<file path="src/rtl/freq_meter_pkg.sv">
// freq_meter_pkg: shared types and constants for the gated frequency meter.
//   state_t     - measurement FSM states (IDLE, MEAS, DONE)
//   SYNC_STAGES - depth of the input synchronizer in sync_edge
package freq_meter_pkg;

  typedef enum logic [1:0] {
    IDLE = 2'd0,
    MEAS = 2'd1,
    DONE = 2'd2
  } state_t;

  localparam int SYNC_STAGES = 2;

endpackage

</file>
<file path="src/rtl/freq_meter_if.sv">
// freq_meter_if: result/control handshake of the frequency meter.
//   start - begin one measurement (single-shot mode)
//   ack   - consumer accepts the presented result
//   count - rising-edge count of the last completed window (CW bits)
//   ovf   - count saturated during that window
//   valid - count/ovf hold an unaccepted result
//   busy  - a gate window is in progress
//   miss  - a result was overwritten before ack (continuous mode)
// master: consumer side, slave: meter side.
interface freq_meter_if #(
  parameter int CW = 8
);
  logic          start;
  logic          ack;
  logic [CW-1:0] count;
  logic          ovf;
  logic          valid;
  logic          busy;
  logic          miss;

  modport master (output start, ack, input count, ovf, valid, busy, miss);
  modport slave  (input start, ack, output count, ovf, valid, busy, miss);
endinterface

</file>
<file path="src/rtl/freq_meter_sync_edge.sv">
// sync_edge: synchronizes an asynchronous level into the fin domain and
// emits a registered one-cycle pulse on each rising edge.
//   fin  - destination clock
//   rst  - asynchronous active-high reset
//   d    - asynchronous input level
//   rise - one-cycle pulse, 3 fin edges after d rises
module sync_edge
  import freq_meter_pkg::*;
(
  input  logic fin,
  input  logic rst,
  input  logic d,
  output logic rise
);
  logic [SYNC_STAGES-1:0] r_sync;
  logic                   r_hist;
  logic                   r_rise;

  always_ff @(posedge fin or posedge rst) begin
    if (rst) begin
      r_sync <= '0;
      r_hist <= 1'b0;
      r_rise <= 1'b0;
    end else begin
      r_sync <= {r_sync[SYNC_STAGES-2:0], d};
      r_hist <= r_sync[SYNC_STAGES-1];
      r_rise <= r_sync[SYNC_STAGES-1] & ~r_hist;
    end
  end

  assign rise = r_rise;
endmodule

</file>
<file path="src/rtl/freq_meter.sv">
// freq_meter: counts rising edges of an asynchronous signal over a gate
// window of GATE fin cycles and presents the count on a valid/ack handshake.
//   fin - reference clock, rst - async active-high reset
//   sig - asynchronous signal to measure
//   bus - freq_meter_if slave (start/ack in; count/ovf/valid/busy/miss out)
// Macro FREQ_METER_CONT_EN: continuous back-to-back windows with miss
// detection; undefined gives single-shot start/ack operation, miss tied 0.
module freq_meter
  import freq_meter_pkg::*;
#(
  parameter int GATE = 256,
  parameter int CW   = 8
) (
  input  logic         fin,
  input  logic         rst,
  input  logic         sig,
  freq_meter_if.slave  bus
);
  localparam int            GW        = $clog2(GATE);
  localparam logic [GW-1:0] GATE_LAST = GW'(GATE - 1);
  localparam logic [CW-1:0] ACC_MAX   = '1;

  state_t        r_state, w_state_nxt;
  logic [GW-1:0] r_gate;
  logic [CW-1:0] r_acc, w_acc_nxt;
  logic          r_ovf_acc, w_ovf_nxt;
  logic [CW-1:0] r_count;
  logic          r_ovf;
  logic          r_valid;
  logic          w_edge;
  logic          w_clr;   // entering MEAS: restart gate and accumulator
  logic          w_end;   // last cycle of the gate window

  sync_edge u_sync (
    .fin  (fin),
    .rst  (rst),
    .d    (sig),
    .rise (w_edge)
  );

  always_ff @(posedge fin or posedge rst) begin
    if (rst) r_state <= IDLE;
    else     r_state <= w_state_nxt;
  end

  always_comb begin
    w_state_nxt = r_state;
    w_clr       = 1'b0;
    w_end       = 1'b0;
    case (r_state)
      IDLE: begin
`ifdef FREQ_METER_CONT_EN
        w_state_nxt = MEAS;
        w_clr       = 1'b1;
`else
        if (bus.start) begin
          w_state_nxt = MEAS;
          w_clr       = 1'b1;
        end
`endif
      end
      MEAS: begin
        if (r_gate == GATE_LAST) begin
          w_end = 1'b1;
`ifdef FREQ_METER_CONT_EN
          w_state_nxt = MEAS;
`else
          w_state_nxt = DONE;
`endif
        end
      end
      DONE: if (bus.ack) w_state_nxt = IDLE;
      default: w_state_nxt = IDLE;
    endcase
  end

  // Edge in the current cycle is folded in, including the window's last cycle.
  // Overflow means an edge arrived with the accumulator already saturated.
  always_comb begin
    w_acc_nxt = r_acc;
    w_ovf_nxt = r_ovf_acc;
    if (w_edge) begin
      if (r_acc == ACC_MAX) w_ovf_nxt = 1'b1;
      else                  w_acc_nxt = r_acc + CW'(1);
    end
  end

  always_ff @(posedge fin or posedge rst) begin
    if (rst) begin
      r_gate    <= '0;
      r_acc     <= '0;
      r_ovf_acc <= 1'b0;
    end else if (w_clr || w_end) begin
      r_gate    <= '0;
      r_acc     <= '0;
      r_ovf_acc <= 1'b0;
    end else if (r_state == MEAS) begin
      r_gate    <= r_gate + GW'(1);
      r_acc     <= w_acc_nxt;
      r_ovf_acc <= w_ovf_nxt;
    end
  end

`ifdef FREQ_METER_CONT_EN
  logic r_miss;

  // Window end beats a simultaneous ack; an ack in that cycle still
  // counts as the consumer having taken the old result, so no miss.
  always_ff @(posedge fin or posedge rst) begin
    if (rst) begin
      r_count <= '0;
      r_ovf   <= 1'b0;
      r_valid <= 1'b0;
      r_miss  <= 1'b0;
    end else if (w_end) begin
      r_count <= w_acc_nxt;
      r_ovf   <= w_ovf_nxt;
      r_valid <= 1'b1;
      r_miss  <= bus.ack ? 1'b0 : (r_miss | r_valid);
    end else if (bus.ack) begin
      r_valid <= 1'b0;
      r_miss  <= 1'b0;
    end
  end

  assign bus.miss = r_miss;
`else
  always_ff @(posedge fin or posedge rst) begin
    if (rst) begin
      r_count <= '0;
      r_ovf   <= 1'b0;
      r_valid <= 1'b0;
    end else if (w_end) begin
      r_count <= w_acc_nxt;
      r_ovf   <= w_ovf_nxt;
      r_valid <= 1'b1;
    end else if (r_state == DONE && bus.ack) begin
      r_valid <= 1'b0;
    end
  end

  assign bus.miss = 1'b0;
`endif

  assign bus.count = r_count;
  assign bus.ovf   = r_ovf;
  assign bus.valid = r_valid;
  assign bus.busy  = (r_state == MEAS);
endmodule

</file>
<file path="src/flat_wrapper.sv">
// flat-port wrapper written by rule: the top's interface ports become plain ports
module freq_meter_flat import freq_meter_pkg::*;
#(
  parameter int GATE = 256,
  parameter int CW   = 8
)
  (fin, rst, sig, bus_start, bus_ack, bus_count, bus_ovf, bus_valid, bus_busy, bus_miss);
  freq_meter_if #(.CW(CW)) bus_i ();
  input  logic fin;
  input  logic rst;
  input  logic sig;
  input wire logic [$bits(bus_i.start)-1:0] bus_start;
  input wire logic [$bits(bus_i.ack)-1:0] bus_ack;
  output wire logic [$bits(bus_i.count)-1:0] bus_count;
  output wire logic [$bits(bus_i.ovf)-1:0] bus_ovf;
  output wire logic [$bits(bus_i.valid)-1:0] bus_valid;
  output wire logic [$bits(bus_i.busy)-1:0] bus_busy;
  output wire logic [$bits(bus_i.miss)-1:0] bus_miss;
  assign bus_i.start = bus_start;
  assign bus_i.ack = bus_ack;
  assign bus_count = bus_i.count;
  assign bus_ovf = bus_i.ovf;
  assign bus_valid = bus_i.valid;
  assign bus_busy = bus_i.busy;
  assign bus_miss = bus_i.miss;
  freq_meter #(.GATE(GATE), .CW(CW)) u_core (.fin(fin), .rst(rst), .sig(sig), .bus(bus_i));
endmodule
</file>
<file path="config.mk">
export PLATFORM = ihp-sg13g2
export DESIGN_NAME = freq_meter_flat
export DESIGN_NICKNAME = d
export VERILOG_FILES = /design/src/rtl/freq_meter_pkg.sv /design/src/rtl/freq_meter_if.sv /design/src/rtl/freq_meter_sync_edge.sv /design/src/rtl/freq_meter.sv /design/src/flat_wrapper.sv
export SDC_FILE = /design/constraint.sdc
export NUM_CORES = 1
export LEC_CHECK = 0
export ABC_AREA = 1
export BUFFER_PORTS_ARGS = -buffer_cell sg13g2_buf_2
export CELL_PAD_IN_SITES_DETAIL_PLACEMENT = 1
export CELL_PAD_IN_SITES_GLOBAL_PLACEMENT = 1
export CORE_ASPECT_RATIO = 0.8
export CORE_MARGIN = 20
export CORE_UTILIZATION = 40
export CTS_BUF_LIST = sg13g2_buf_4 sg13g2_buf_8
export DETAILED_ROUTE_END_ITERATION = 6
export PLACE_DENSITY = 0.83
export SLEW_MARGIN = 20
export SYNTH_ARGS = -nofsm -noshare
export SYNTH_HDL_FRONTEND = slang
export SYNTH_SLANG_ARGS = --single-unit
</file>
<file path="constraint.sdc">
create_clock -name fin -period 1.12 [get_ports fin]
set_input_delay 0.056 -clock fin [delete_from_list [all_inputs] [get_ports fin]]
set_output_delay 0.056 -clock fin [all_outputs]
set_load 0.02 [all_outputs]
</file>
Yosys cells after proc, flatten, opt, wreduce, memory -nomap -nowiden. Cells that the tools add are included.

Memories kept: 0. Bits in latches: 0. Output and inout bits: 12. Bits in writable memories: 0. Memory bits (read-only): 0. Bits in registers: 33.

$add $sub $neg: 2. Shift-type cells: 0. Order comparisons: 0. Muxes and demuxes: 20. Equal/unequal tests: 7. Div/mod/pow operators: 0. Bitwise operators: 2. Multipliers: 0. Reduce and logical (&&, ||, !) cells: 6.

Operators with widths (number): 2-to-1 mux 8 bit (6); adder 8 x 1 -> 8 bit (second input constant) (2); == test 8 bit (second input constant) (2); 2-to-1 mux 1 bit (10); 2-to-1 mux 2 bit (3); one-hot mux 2 bit (3 select lines) (1); inequality test 2 bit (second input constant) (2); nonzero test 2 bit (2); AND reduction 3 bit (1); == test 2 x 1 -> 1 bit (second input constant) (1); == test 2 bit (second input constant) (1); logical NOT 2 bit (1); inequality test 2 x 1 -> 1 bit (second input constant) (1); AND 1 bit (1); logical AND 1 bit (1); logical OR 1 bit (1); inverter 1 bit (1).

Logic depth before layout (Yosys ltp). Gate-level depths: netlist (run 1).

Word-level depth: 5. Gate-level depth with buffers: 8. Depth with buffers taken out: 8.

By module. From an unflattened synthesis (run 1), not the netlist that was laid out.

Cells, all modules: 175. Area, all modules: 2785.1 um^2.

Modules (own cells, without submodules): freq_meter (seq. area each 1420.7 um^2, area each 2565.5 um^2, cells each 168, times used 1); sync_edge (seq. area each 196.0 um^2, area each 219.5 um^2, cells each 7, times used 1).

Worst setup path before layout (run 1). Ideal clock, no wire load.

Path kind: reg2reg. From: reg u_core.r_gate[2]. To: reg u_core.r_count[1] (netlist: u_core.bus.count[1]). Cell stages (with the launch flop): 8. Slack: 0.134 ns. Required time: 0.994 ns. Data arrival time: 0.860 ns. Clock period less this slack: 0.986 ns. Path buffers: 1. Cells stage by stage: dfrbpq_1 -> nand2_2 -> nor2b_2 -> nand3_1 -> nor3_2 -> buf_8 -> nand2_2 -> o21ai_1.

Longest elaborated chain between the ends: 3.

Ends and longest elaborated chain: start: declaration (line freq_meter.sv:24) `logic [GW-1:0] r_gate;`; start signal: assignment (line freq_meter.sv:98) `r_gate <= r_gate + GW'(1);`; == test 8 bit (line freq_meter.sv:63) `if (r_gate == GATE_LAST) begin`; 2-to-1 mux 1 bit (line freq_meter.sv:63); 2-to-1 mux 1 bit (line freq_meter.sv:50) `case (r_state)`; end signal: assignment (line freq_meter.sv:134) `r_count <= w_acc_nxt;`; end: declaration (line freq_meter.sv:27) `logic [CW-1:0] r_count;`.

No other way between the ends. A chain may end at the register's enable or synchronous reset.

Worst setup path in the final report (run 1).
From: reg u_core.r_gate[4]. To: reg u_core.r_gate[4].

Longest elaborated chain between the ends: 5. Elaborated cells between the ends (all ways): 8.

Ends and longest elaborated chain: branches (longest 5 deep; another with adder 8 x 1 -> 8 bit).

Several ways; the timed one is not identified. The select of a mux whose other input is x is not followed.

==> results.md, run 1 <==
- # Taps: 0
- Final core utilization: 49.0%
- Final period util: 95.8%
- Hold Fails Final Rpt: 0
- GR Util All Layers: 5.12%
- Warnings from Yosys: 1
- Clock tree buffer depth: 2
- Antenna Violating Nets Remaining: 0
- Syn nets: 185
- Synth area leaders: dfrbpq_1 57%, nand2_1 11%, o21ai_1 5.1%, nor2_1 4.6%, inv_1 4.1%
- Pin count of the biggest net entering global routing: 9
- Dpl hpwl: 3.79 mm
- Routed WL: 5.11 mm
- CTS tree: built
- CTS root buf: buf_4
- Core area: 6720 um2
- Count of buffers from port buffering: 15
- Clk sink count: 33
- Final setup viols: 0
- Worst skew pair latency: 0.23 ns
- Crit path kind: reg2reg
- Hold Crit Class: in2reg
- Yosys reg bits: 33
- Pins Over Slew Limit: 0
- Cell area after synthesis: 2820 um2
- Clock Skew: 0.00557 ns
- Clock transition at path regs: 0.04 ns
- CTS Buf Count: 9
- Power Density: 911 nW/um2
- Area growth from synthesis to layout: 16.9%
- Share of layout cells above drive strength 1: 18.7%
- Critical Path End Type: flop
- Simple-Gate Fraction of Synth Area: 25.6%
- Highest Clock Rate: 932 MHz
- Initial DRC count: 41
- Number of global-route vias before repair: 1369
- Die H: 115 um
- Slew @ Worst Pin: 0.251 ns
- WP data arrival: 1.19 ns
- GR Util Metal2: 12.8%
- Max-fanout violation count: 0
- Global route total overflow: 0
- Synth top area share: 57.3%
- CP max FO: 5
- Metal3 Resource Use GR: 8.33%
- Most common cell after layout, fill and taps aside: nand2_1
- Die width: 134 um
- Non-Filler Instances: 230
- Most Crowded Layer GR: Metal2
- Portion of netlist area occupied by mux cells: 0%
- Row cnt: 19
- Cell taking the most area after synthesis: dfrbpq_1
- IO Count: 17
- Drt pass-1 iters: 4
- Antenna violations before repair: 0
- Filler Cells Inserted: 472
- Startpoint Class: flop
- WP data required: 1.24 ns
- Final GP Congestion: 0.474
- Final nets: 230
- Max cap viols: 0
- Routed WL per cell: 22.2 um
- Leakage: 208 nW
- Placed instance count: 206
- Sequential-to-total area share from yosys stat: 57.3%
- DR DRC count: 0
- Initial core utilization: 41.9%
- Grt Metal4 use: 0%
- CTS H-tree depth: 3
- Routed vias: 1242
- XOR/XNOR Fraction of Synth Area: 2.57%
- Post-Syn Instances: 180
- Most frequent cells in the layout: 44 x nand2_1, 31 x dfrbpq_1, 28 x inv_1, 17 x nor2_1, 17 x buf_1
- Vias per Instance: 5.40
- Post-synth cell types: 23
- Post-synthesis compound-gate area fraction: 7.53%
- Hold WS: 0.0923 ns
- First-pass GRT wire length: 8.30 mm
- Worst R2R Setup Slack: 0.05 ns
- Fin crit period: 1.07 ns
- Slew margin rel.: 90.0%
- Average size of a mapped cell: 15.7 um2
- Largest family of logic cells by synthesized area: simple AND/OR/NAND/NOR gates
- Max VDD drop: 5160 uV
- Status: finished clean
- Antenna diodes: 0
- Die area: 15400 um2
==> kinds of logic after synthesis <==
family,after synthesis
xor+xnor,5
buf+inv,29
compound gates,23
simple gates,89
flops,33
other cells,1
==> repair_timing <==
item	4_1_cts	5_1_grt
endpoints found under the hold margin	2	0
pin swaps	1	3
setup endpoints to repair	5	19
setup buffers	2	4
gates cloned	0	0
resized for setup	0	6
hold buffers	2	0
==> state kept, by name, summed over array words and instances, names as in the netlist <==
name / count
u_core.bus.count: 8
u_core.u_sync.r_hist: 1
u_core.r_gate: 8
u_core.r_ovf_acc: 1
u_core.r_acc: 8
u_core.u_sync.r_sync: 2
u_core.u_sync.rise: 1
u_core.bus.valid: 1
u_core.bus.ovf: 1
u_core.r_state: 2
==> final timing paths <==
path                                              startpoint                           endpoint  cells past startpoint
max                             u_core.r_gate[4]$_DFFE_PP0P_       u_core.r_gate[4]$_DFFE_PP0P_                      7
min                                                bus_start      u_core.r_state[0]$_DFFE_PP0P_                      3
max reg2reg                     u_core.r_gate[4]$_DFFE_PP0P_       u_core.r_gate[4]$_DFFE_PP0P_                      7
min reg2reg                u_core.u_sync.r_sync[0]$_DFF_PP0_  u_core.u_sync.r_sync[1]$_DFF_PP0_                      0
max in group asynchronous                                rst        u_core.r_acc[0]$_DFFE_PP0P_                      3
min in group asynchronous                                rst       u_core.r_gate[5]$_DFFE_PP0P_                      2
==> power breakdown <==
part / total (mW) / internal (mW) / switching (mW)
clock network: 0.616 / 0.313 / 0.304
logic: 0.434 / 0.183 / 0.251
registers: 1.95 / 1.86 / 0.0888
==> metrics by stage <==
step / total power [mW] / TNS [ns] / setup WS (ns) / area [um2]
detailed placement: 2.38 / -0.00346 / -0.00191 / 3020
CTS: 3.01 / 0 / 0.0134 / 3240
finish: 3.00 / 0 / 0.0465 / 3300
global route: 3.16 / -0.0548 / -0.0196 / 3300
floorplan: 2.26 / 0 / 0.134 / 2820
global placement: 2.35 / 0 / 0.0821 / 3020
==> worst max-delay path, stage by stage, from the launching register on <==
cell and delay, ns:
dfrbpq_1 0.19, nor2b_2 0.13, nand3_1 0.14, nor3_2 0.17, buf_2 0.16, nor2b_1 0.06
inv_2 0.06, nor2_1 0.04
==> routing by layer <==
layer	wire length (um)	vias to the layer above
Metal1	-	679
Metal2	2710	553
Metal3	2350	10
Metal4	41	0
Metal5	0	-
==> cell usage after synthesis <==
library cell,number
nor3_2,1
a21oi_1,6
nand3b_1,1
a21o_1,1
nand2_1,44
nor2_1,18
inv_2,5
dfrbpq_1,33
buf_8,1
nand2_2,5
xnor2_1,4
nand4_1,1
nor2b_2,1
o21ai_1,16
tielo,1
xor2_1,1
nor2_2,1
nor3_1,1
nor2b_1,3
nand2b_1,3
nand3_1,10
inv_1,21
buf_1,2
==> cell type report <==
type                            count  area [um2]  area share (%)
Timing Repair Buffer               37         339            10.3
Tie cell                            1        7.26           0.220
Clock buffer                        9         131            3.96
Sequential cell                    33        1620            49.1
Multi-Input combinational cell    117        1010            30.7
Clock inverter                      7        38.1            1.16
Inverter                           26         151            4.57
(Power assumes the default switching activity.)
==> inputs of run 2 (changes only) <==
--- a/config.mk
+++ b/config.mk
@@ -15,6 +15,7 @@
 export CTS_BUF_LIST = sg13g2_buf_4 sg13g2_buf_8
 export DETAILED_ROUTE_END_ITERATION = 6
 export PLACE_DENSITY = 0.83
+export REMOVE_ABC_BUFFERS = 1
 export SLEW_MARGIN = 20
 export SYNTH_ARGS = -nofsm -noshare
 export SYNTH_HDL_FRONTEND = slang
==> run 2 against run 1 <==
Compared with the run above: final cell count fell by 0.43%; sequential power barely moved; core utilization rose by 1.1 points; clock power fell by 0.6%; die area did not move; critical path type unchanged; critical endpoint is now u_core.bus.count[0]$_DFFE_PP0P_; largest cell class unchanged.
==> results.md, run 2 (synthesis results as in run 1) <==
- Area growth from synthesis to layout: 19.5%
- Hold Fails Final Rpt: 0 (unchanged)
- Slew @ Worst Pin: 0.196 ns (-0.0548 ns)
- WP data arrival: 1.15 ns (-0.04 ns)
- Power Density: 896 nW/um2 (-1.6%)
- Worst skew pair latency: 0.23 ns (about the same)
- Clk sink count: 33 (unchanged)
- Count of buffers from port buffering: 15 (unchanged)
- Hold WS: 0.0978 ns (+0.00545 ns)
- Final setup viols: 0 (unchanged)
- Leakage: 204 nW (-2.3%)
- Initial DRC count: 45 (+9.8%)
- Pre-CTS setup slack: 0.0270 ns (+0.0289 ns)
- Number of global-route vias before repair: 1387 (+1.3%)
- GR Util All Layers: 4.96% (-0.16 points)
- Clock Skew: 0.00633 ns (+0.000760 ns)
- Final nets: 229 (-0.43%)
- Comb pwr share: 14.9% (+0.4 points)
- Fin crit period: 1.05 ns (-0.0272 ns)
- Slew margin rel.: 92.2% (+2.2 points)
- RSZ-0062 raised after global routing: true
- Core area: 6720 um2 (unchanged)
- Max VDD drop: 18300 uV (+250%)
- Pin count of the biggest net entering global routing: 9 (unchanged)
- WP data required: 1.22 ns (-0.02 ns)
- Share of layout cells above drive strength 1: 23.1% (+4.4 points)
- Final Cell Area: 3370 um2 (+2.2%)
- Die H: 115 um (unchanged)
- Die area: 15400 um2 (unchanged)
- CTS Buf Count: 9 (unchanged)
- Metal3 wire len: 2.32 mm (-1.3%)
- IO Count: 17 (unchanged)
- Row cnt: 19 (unchanged)
- Hold Crit Class: in2reg
- Final core utilization: 50.1% (+1.1 points)
- Antenna violations before repair: 0 (unchanged)
- Pins Over Slew Limit: 0 (unchanged)
- # Taps: 0 (unchanged)
- CTS tree: built
- Dpl hpwl: 3.65 mm (-3.7%)
- Part of the power in registers: 64.8% (-0.2 points)
- Net Sw Frac: 21.4% (about the same)
- Crit path kind: reg2reg
- Initial core utilization: 41.9% (unchanged)
- Cell internal pwr: 2.37 mW (+0.61%)
- Clock transition at path regs: 0.04 ns (about the same)
- CTS H-tree depth: 3 (unchanged)
- Clock tree buffer depth: 2 (unchanged)
- Filler Cells Inserted: 472 (unchanged)
- Metal4 wire len: 12 um (-71%)
- Most frequent cells in the layout: 43 x nand2_1, 30 x dfrbpq_1, 28 x inv_1, 17 x buf_2
- Most common cell after layout, fill and taps aside: nand2_1
- Routed vias: 1234 (-0.64%)
- Status: finished clean
- CP max FO: 3 (-2)
- Metal2 wire length: 2.54 mm (-6.5%)
- DR DRC count: 0 (unchanged)
- Global route total overflow: 0 (unchanged)
- Non-Filler Instances: 229 (-0.43%)
- Highest Clock Rate: 956 MHz (+2.6%)
- Max-fanout violation count: 0 (unchanged)
- Antenna Violating Nets Remaining: 0 (unchanged)
- Antenna diodes: 0 (unchanged)
- First-pass GRT wire length: 8.12 mm (-2.2%)
- Routed WL per cell: 21.3 um (-4.2%)
- Final period util: 93.4% (-2.4 points)
- Startpoint Class: flop
- Critical Path End Type: flop
- NetSw: 0.646 mW (+0.48%)
- Post-DP Area: 3070 um2 (+1.4%)
- Portion of total power attributed to the clock network: 20.2% (-0.3 points)
- Vias per Instance: 5.39 (-0.21%)
- Routed WL: 4.87 mm (-4.6%)
- Placed instance count: 203 (-1.5%)
- Drt pass-1 iters: 4 (unchanged)
- Max cap viols: 0 (unchanged)
- Final GP Congestion: 0.474 (-0.11%)
- Die width: 134 um (unchanged)
- Final WS setup: 0.0738 ns (+0.0272 ns)
- CTS root buf: buf_4
[run 2: repair_timing]
| action | in CTS | in global routing |
|---|---|---|
| endpoints found under the setup margin | 1 | 21 |
| setup buffers | 4 | 5 |
| hold buffers | 2 | 0 |
| resized for setup | 1 | 10 |
| pin swaps | 2 | 5 |
| hold endpoints to repair | 2 | 0 |
[run 2: power by group through the flow]
stage / registers (mW) / logic [mW] / clock network [mW]
after global placement: 1.96 / 0.401 / 0
final: 1.96 / 0.451 / 0.612
after floorplan: 1.94 / 0.316 / 0
after global routing: 1.98 / 0.506 / 0.683
after detailed placement: 1.97 / 0.422 / 0
after CTS: 1.95 / 0.431 / 0.631
[run 2: final timing paths]
kind                                              startpoint                           endpoint  slack (ns)  cells after the start
max                             u_core.r_gate[2]$_DFFE_PP0P_    u_core.bus.count[0]$_DFFE_PP0P_        0.07                      8
min                                                bus_start      u_core.r_state[0]$_DFFE_PP0P_         0.1                      3
max reg2reg                     u_core.r_gate[2]$_DFFE_PP0P_    u_core.bus.count[0]$_DFFE_PP0P_        0.07                      8
min reg2reg                u_core.u_sync.r_sync[0]$_DFF_PP0_  u_core.u_sync.r_sync[1]$_DFF_PP0_        0.20                      0
max in group asynchronous                                rst  u_core.u_sync.r_sync[1]$_DFF_PP0_        0.68                      3
min in group asynchronous                                rst    u_core.bus.count[6]$_DFFE_PP0P_        0.19                      2
[run 2: stage by stage]
| stage | setup TNS, ns | power (mW) |
|---|---|---|
| after floorplan | -0.00404 | 2.26 |
| after global placement | 0 | 2.36 |
| after detailed placement | 0 | 2.39 |
| after CTS | 0 | 3.01 |
| after global routing | -0.00911 | 3.17 |
| final | 0 | 3.02 |
[run 2: worst max-delay path, cell delays in order (launching register included)]
cell and delay [ns]:
dfrbpq_2 0.20, nand2_2 0.05, nor2b_2 0.07, nand3_1 0.13, nor3_2 0.16, buf_8 0.12, buf_1 0.10, nor2_1 0.05
a21oi_1 0.06
[run 2: final cells by class]
type	count	area, um2	share of cell area [%]
flip-flops and latches	33	1620	48.1
multi-input cells	117	1030	30.6
repair buffers	36	390	11.6
inverters	26	151	4.47
clock buffers	9	131	3.88
clock inverters	7	38.1	1.13
tie cells	1	7.26	0.215
[run 2: routing by layer]
metal | part of all wire, % | GRT usage, % | up-vias
Metal5 | 0 | 0 | -
Metal2 | 52 | 11.8 | 555
Metal1 | - | - | 675
Metal4 | 0.25 | 0 | 0
Metal3 | 48 | 8.49 | 4
==> inputs of run 3 (changes only) <==
--- a/config.mk
+++ b/config.mk
@@ -19,4 +19,5 @@
 export SLEW_MARGIN = 20
 export SYNTH_ARGS = -nofsm -noshare
 export SYNTH_HDL_FRONTEND = slang
+export SYNTH_HIERARCHICAL = 1
 export SYNTH_SLANG_ARGS = --single-unit
==> run 3 against run 2 <==
Compared with the run above: cell area down 1.7%; setup slack better by 0.0086 ns; sequential share of layout area up 0.87 points; global-route usage down 0.095 points; count of clock-buffer cells in the layout unchanged.
==> results.md, run 3 <==
- Final setup viols: 0 (unchanged)
- Routed WL per cell: 21.3 um (about the same)
- CP max FO: 8 (+5)
- # Taps: 0 (unchanged)
- Clk sink count: 33 (unchanged)
- Highest Clock Rate: 964 MHz (+0.83%)
- Routed WL: 4.91 mm (+0.80%)
- Worst skew pair latency: 0.23 ns (about the same)
- Storage cell area: 1620 um2 (+0.11%)
- CTS root buf: buf_4
- DR DRC count: 0 (unchanged)
- Fin crit period: 1.04 ns (-0.00861 ns)
- Multi-input gate area: 996 um2 (-3.3%)
- CTS H-tree depth: 3 (unchanged)
- Hold Crit Class: in2reg
- Comb pwr share: 14.1% (-0.8 points)
- Cell area after synthesis: 2790 um2 (-1.2%)
- Global route total overflow: 0 (unchanged)
- Yosys reg bits: 33 (unchanged)
- Die H: 115 um (-0.40%)
- Max VDD drop: 8320 uV (-54%)
- Synth area leaders: dfrbpq_1 58%, nand2_1 9.9%, o21ai_1 5.9%, nor2_1 5.2%, inv_1 4.3%
- Filler Cells Inserted: 482 (+2.1%)
- Antenna Violating Nets Remaining: 0 (unchanged)
- Row cnt: 19 (unchanged)
- Average size of a mapped cell: 15.9 um2 (+1.6%)
- Clock tree buffer depth: 2 (unchanged)
- R2R cell count: 7 (-1)
- Number of global-route vias before repair: 1329 (-4.2%)
- Most common cell after layout, fill and taps aside: nand2_1
- Main synth FF type: dfrbpq_1
- NetSw: 0.630 mW (-2.5%)
- Post-Syn Instances: 175 (-2.8%)
- Leakage: 202 nW (-0.87%)
- Clock transition at path regs: 0.04 ns (about the same)
- Most common cell in the netlist: nand2_1
- Final Cell Area: 3310 um2 (-1.7%)
- Synth top cells by count: 38 x nand2_1, 33 x dfrbpq_1, 22 x inv_1
- Drt pass-1 iters: 4 (unchanged)
- Status: finished clean
- Max cap viols: 0 (unchanged)
- Dpl hpwl: 3.70 mm (+1.4%)
- Net Sw Frac: 21.1% (-0.31 points)
- Core area: 6690 um2 (-0.51%)
- CTS Buf Count: 9 (unchanged)
- Die area: 15300 um2 (-0.83%)
- Slew margin rel.: 85.3% (-6.9 points)
- Pwr Total: 2.99 mW (-1.1%)
- Slew @ Worst Pin: 0.369 ns (+0.173 ns)
- Part of the power in registers: 65.6% (+0.8 points)
- Non-Filler Instances: 231 (+0.87%)
- Hold Path Origin: bus_start
- Post-synth cell types: 20 (-13%)
- Power Density: 901 nW/um2 (+0.57%)
- Antenna diodes: 0 (unchanged)
- Initial core utilization: 41.6% (-0.30 points)
- Pre-CTS setup slack: 0.0598 ns (+0.0329 ns)
- Final nets: 231 (+0.87%)
- CTS tree: built
- First-pass GRT wire length: 7.91 mm (-2.6%)
- Synth top area share: 58.0% (+0.71 points)
- Most frequent cells in the layout: 37 x nand2_1, 29 x inv_1, 29 x dfrbpq_1, 23 x buf_1, 19 x nor2_1
- GR Util All Layers: 4.86% (-0.095 points)
- Pin count of the biggest net entering global routing: 9 (unchanged)
- Max-fanout violation count: 0 (unchanged)
- RSZ-0062 raised after global routing: true
- Sequential-to-total area share from yosys stat: 58.0% (+0.71 points)
- Crit path kind: reg2reg
- WP data required: 1.22 ns (about the same)
- Worst R2R Start: u_core/r_gate[0]$_DFFE_PP0P_
- Portion of total power attributed to the clock network: 20.3% (about the same)
- Hold WS: 0.0677 ns (-0.0301 ns)
- Startpoint Class: flop
- Hold Fails Final Rpt: 0 (unchanged)
- Die width: 133 um (-0.43%)
- Critical Path End Type: flop
- Area growth from synthesis to layout: 19.0%
- Post-DP Area: 3040 um2 (-0.71%)
- Final WS setup: 0.0824 ns (+0.00861 ns)
- Critical Path Source: u_core/r_gate[0]$_DFFE_PP0P_
- IO Count: 17 (unchanged)
- Cell taking the most area after synthesis: dfrbpq_1
- Worst hold path depth: 3 (unchanged)
- Vias per Instance: 5.54 (+2.8%)
- Cell internal pwr: 2.36 mW (-0.72%)
- Share of layout cells above drive strength 1: 20.3% (-2.8 points)
- Initial DRC count: 67 (+49%)
- Warnings from Yosys: 5 (+4)
- Final GP Congestion: 0.474 (about the same)
- Clock Skew: 0.00345 ns (-0.00287 ns)
- Placed instance count: 206 (+1.5%)
- Routed vias: 1280 (+3.7%)
- Antenna violations before repair: 0 (unchanged)
- Final period util: 92.6% (-0.77 points)
- Pins Over Slew Limit: 0 (unchanged)
- Count of buffers from port buffering: 15 (unchanged)
- WP data arrival: 1.13 ns (-0.02 ns)
-- run 3: cell count changes in the layout (fill, tap and decap cells not counted), sizes merged, moves of 2 or more --
cell / delta
buf: +7
nand2: -7
nor2: +7
nand3: -4
nor2b: -4
nor3: +4
a21oi: +3
nand2b: -3
inv: -2
o21ai: +2
-- run 3: kinds of logic after synthesis --
kind of cell           Yosys count  synth area share [%]
XOR/XNOR                         3                  1.56
other                            1                 0.261
flip-flops                      33                  58.0
buffers and inverters           27                  6.19
AND/OR/NAND/NOR                 82                  24.3
AO/OA/AOI/OAI                   29                  9.64
-- run 3: cell type report --
class	count	share of cell area, %
Clock buffer	9	3.94
Clock inverter	7	1.15
Timing Repair Buffer	43	11.6
Tie cell	1	0.219
Inverter	24	4.05
Multi-Input combinational cell	114	30.1
Sequential cell	33	49.0
-- run 3: timing repair --
action                                  CTS  global route
endpoints found under the hold margin     2             0
resized for setup                         0             7
setup buffers                             0             7
hold buffers                              2             0
endpoints found under the setup margin    0            13
-- run 3: power by group through the flow --
| stage | Combinational (mW) | Clock (mW) | Sequential (mW) |
|---|---|---|---|
| detailed placement | 0.401 | 0 | 1.96 |
| finish | 0.421 | 0.607 | 1.96 |
| global placement | 0.392 | 0 | 1.95 |
| floorplan | 0.287 | 0 | 1.95 |
| global route | 0.486 | 0.679 | 1.97 |
| CTS | 0.409 | 0.626 | 1.94 |
-- run 3: through the flow --
stage / setup TNS (ns) / utilization [%]
6_report: 0 / 49.5
5_1_grt: -0.0226 / 49.5
4_1_cts: 0 / 48.5
3_5_place_dp: 0 / 45.5
3_3_place_gp: 0 / 45.5
2_1_floorplan: 0 / -
-- run 3: critical path, stage by stage (launching register included) --
cell and delay (ns):
dfrbpq_2 0.19, nand2_2 0.07, nor3_2 0.13, nand3_1 0.15
nor2_2 0.15, buf_8 0.12, nand2_1 0.05, o21ai_1 0.05
-- run 3: path summary, 6_finish.rpt --
check	end	slack (ns)
worst max-delay path	u_core/bus.count[2]$_DFFE_PP0P_	0.08
worst min-delay path	u_core/r_state[0]$_DFFE_PP0P_	0.07
worst max register to register	u_core/bus.count[2]$_DFFE_PP0P_	0.08
worst min register to register	u_core/u_sync/r_sync[1]$_DFF_PP0_	0.20
max in group asynchronous	u_core/bus.count[6]$_DFFE_PP0P_	0.66
min in group asynchronous	u_core/u_sync/r_sync[0]$_DFF_PP0_	0.11
-- run 3: layer usage --
| metal | vias to the layer above | routed length, um | share of wire, % | global-route usage (%) |
|---|---|---|---|---|
| Metal4 | 0 | 46 | 0.94 | 0.130 |
| Metal3 | 16 | 2080 | 42 | 7.55 |
| Metal5 | - | 0 | 0 | 0 |
| Metal1 | 686 | - | - | - |
| Metal2 | 578 | 2780 | 57 | 12.5 |
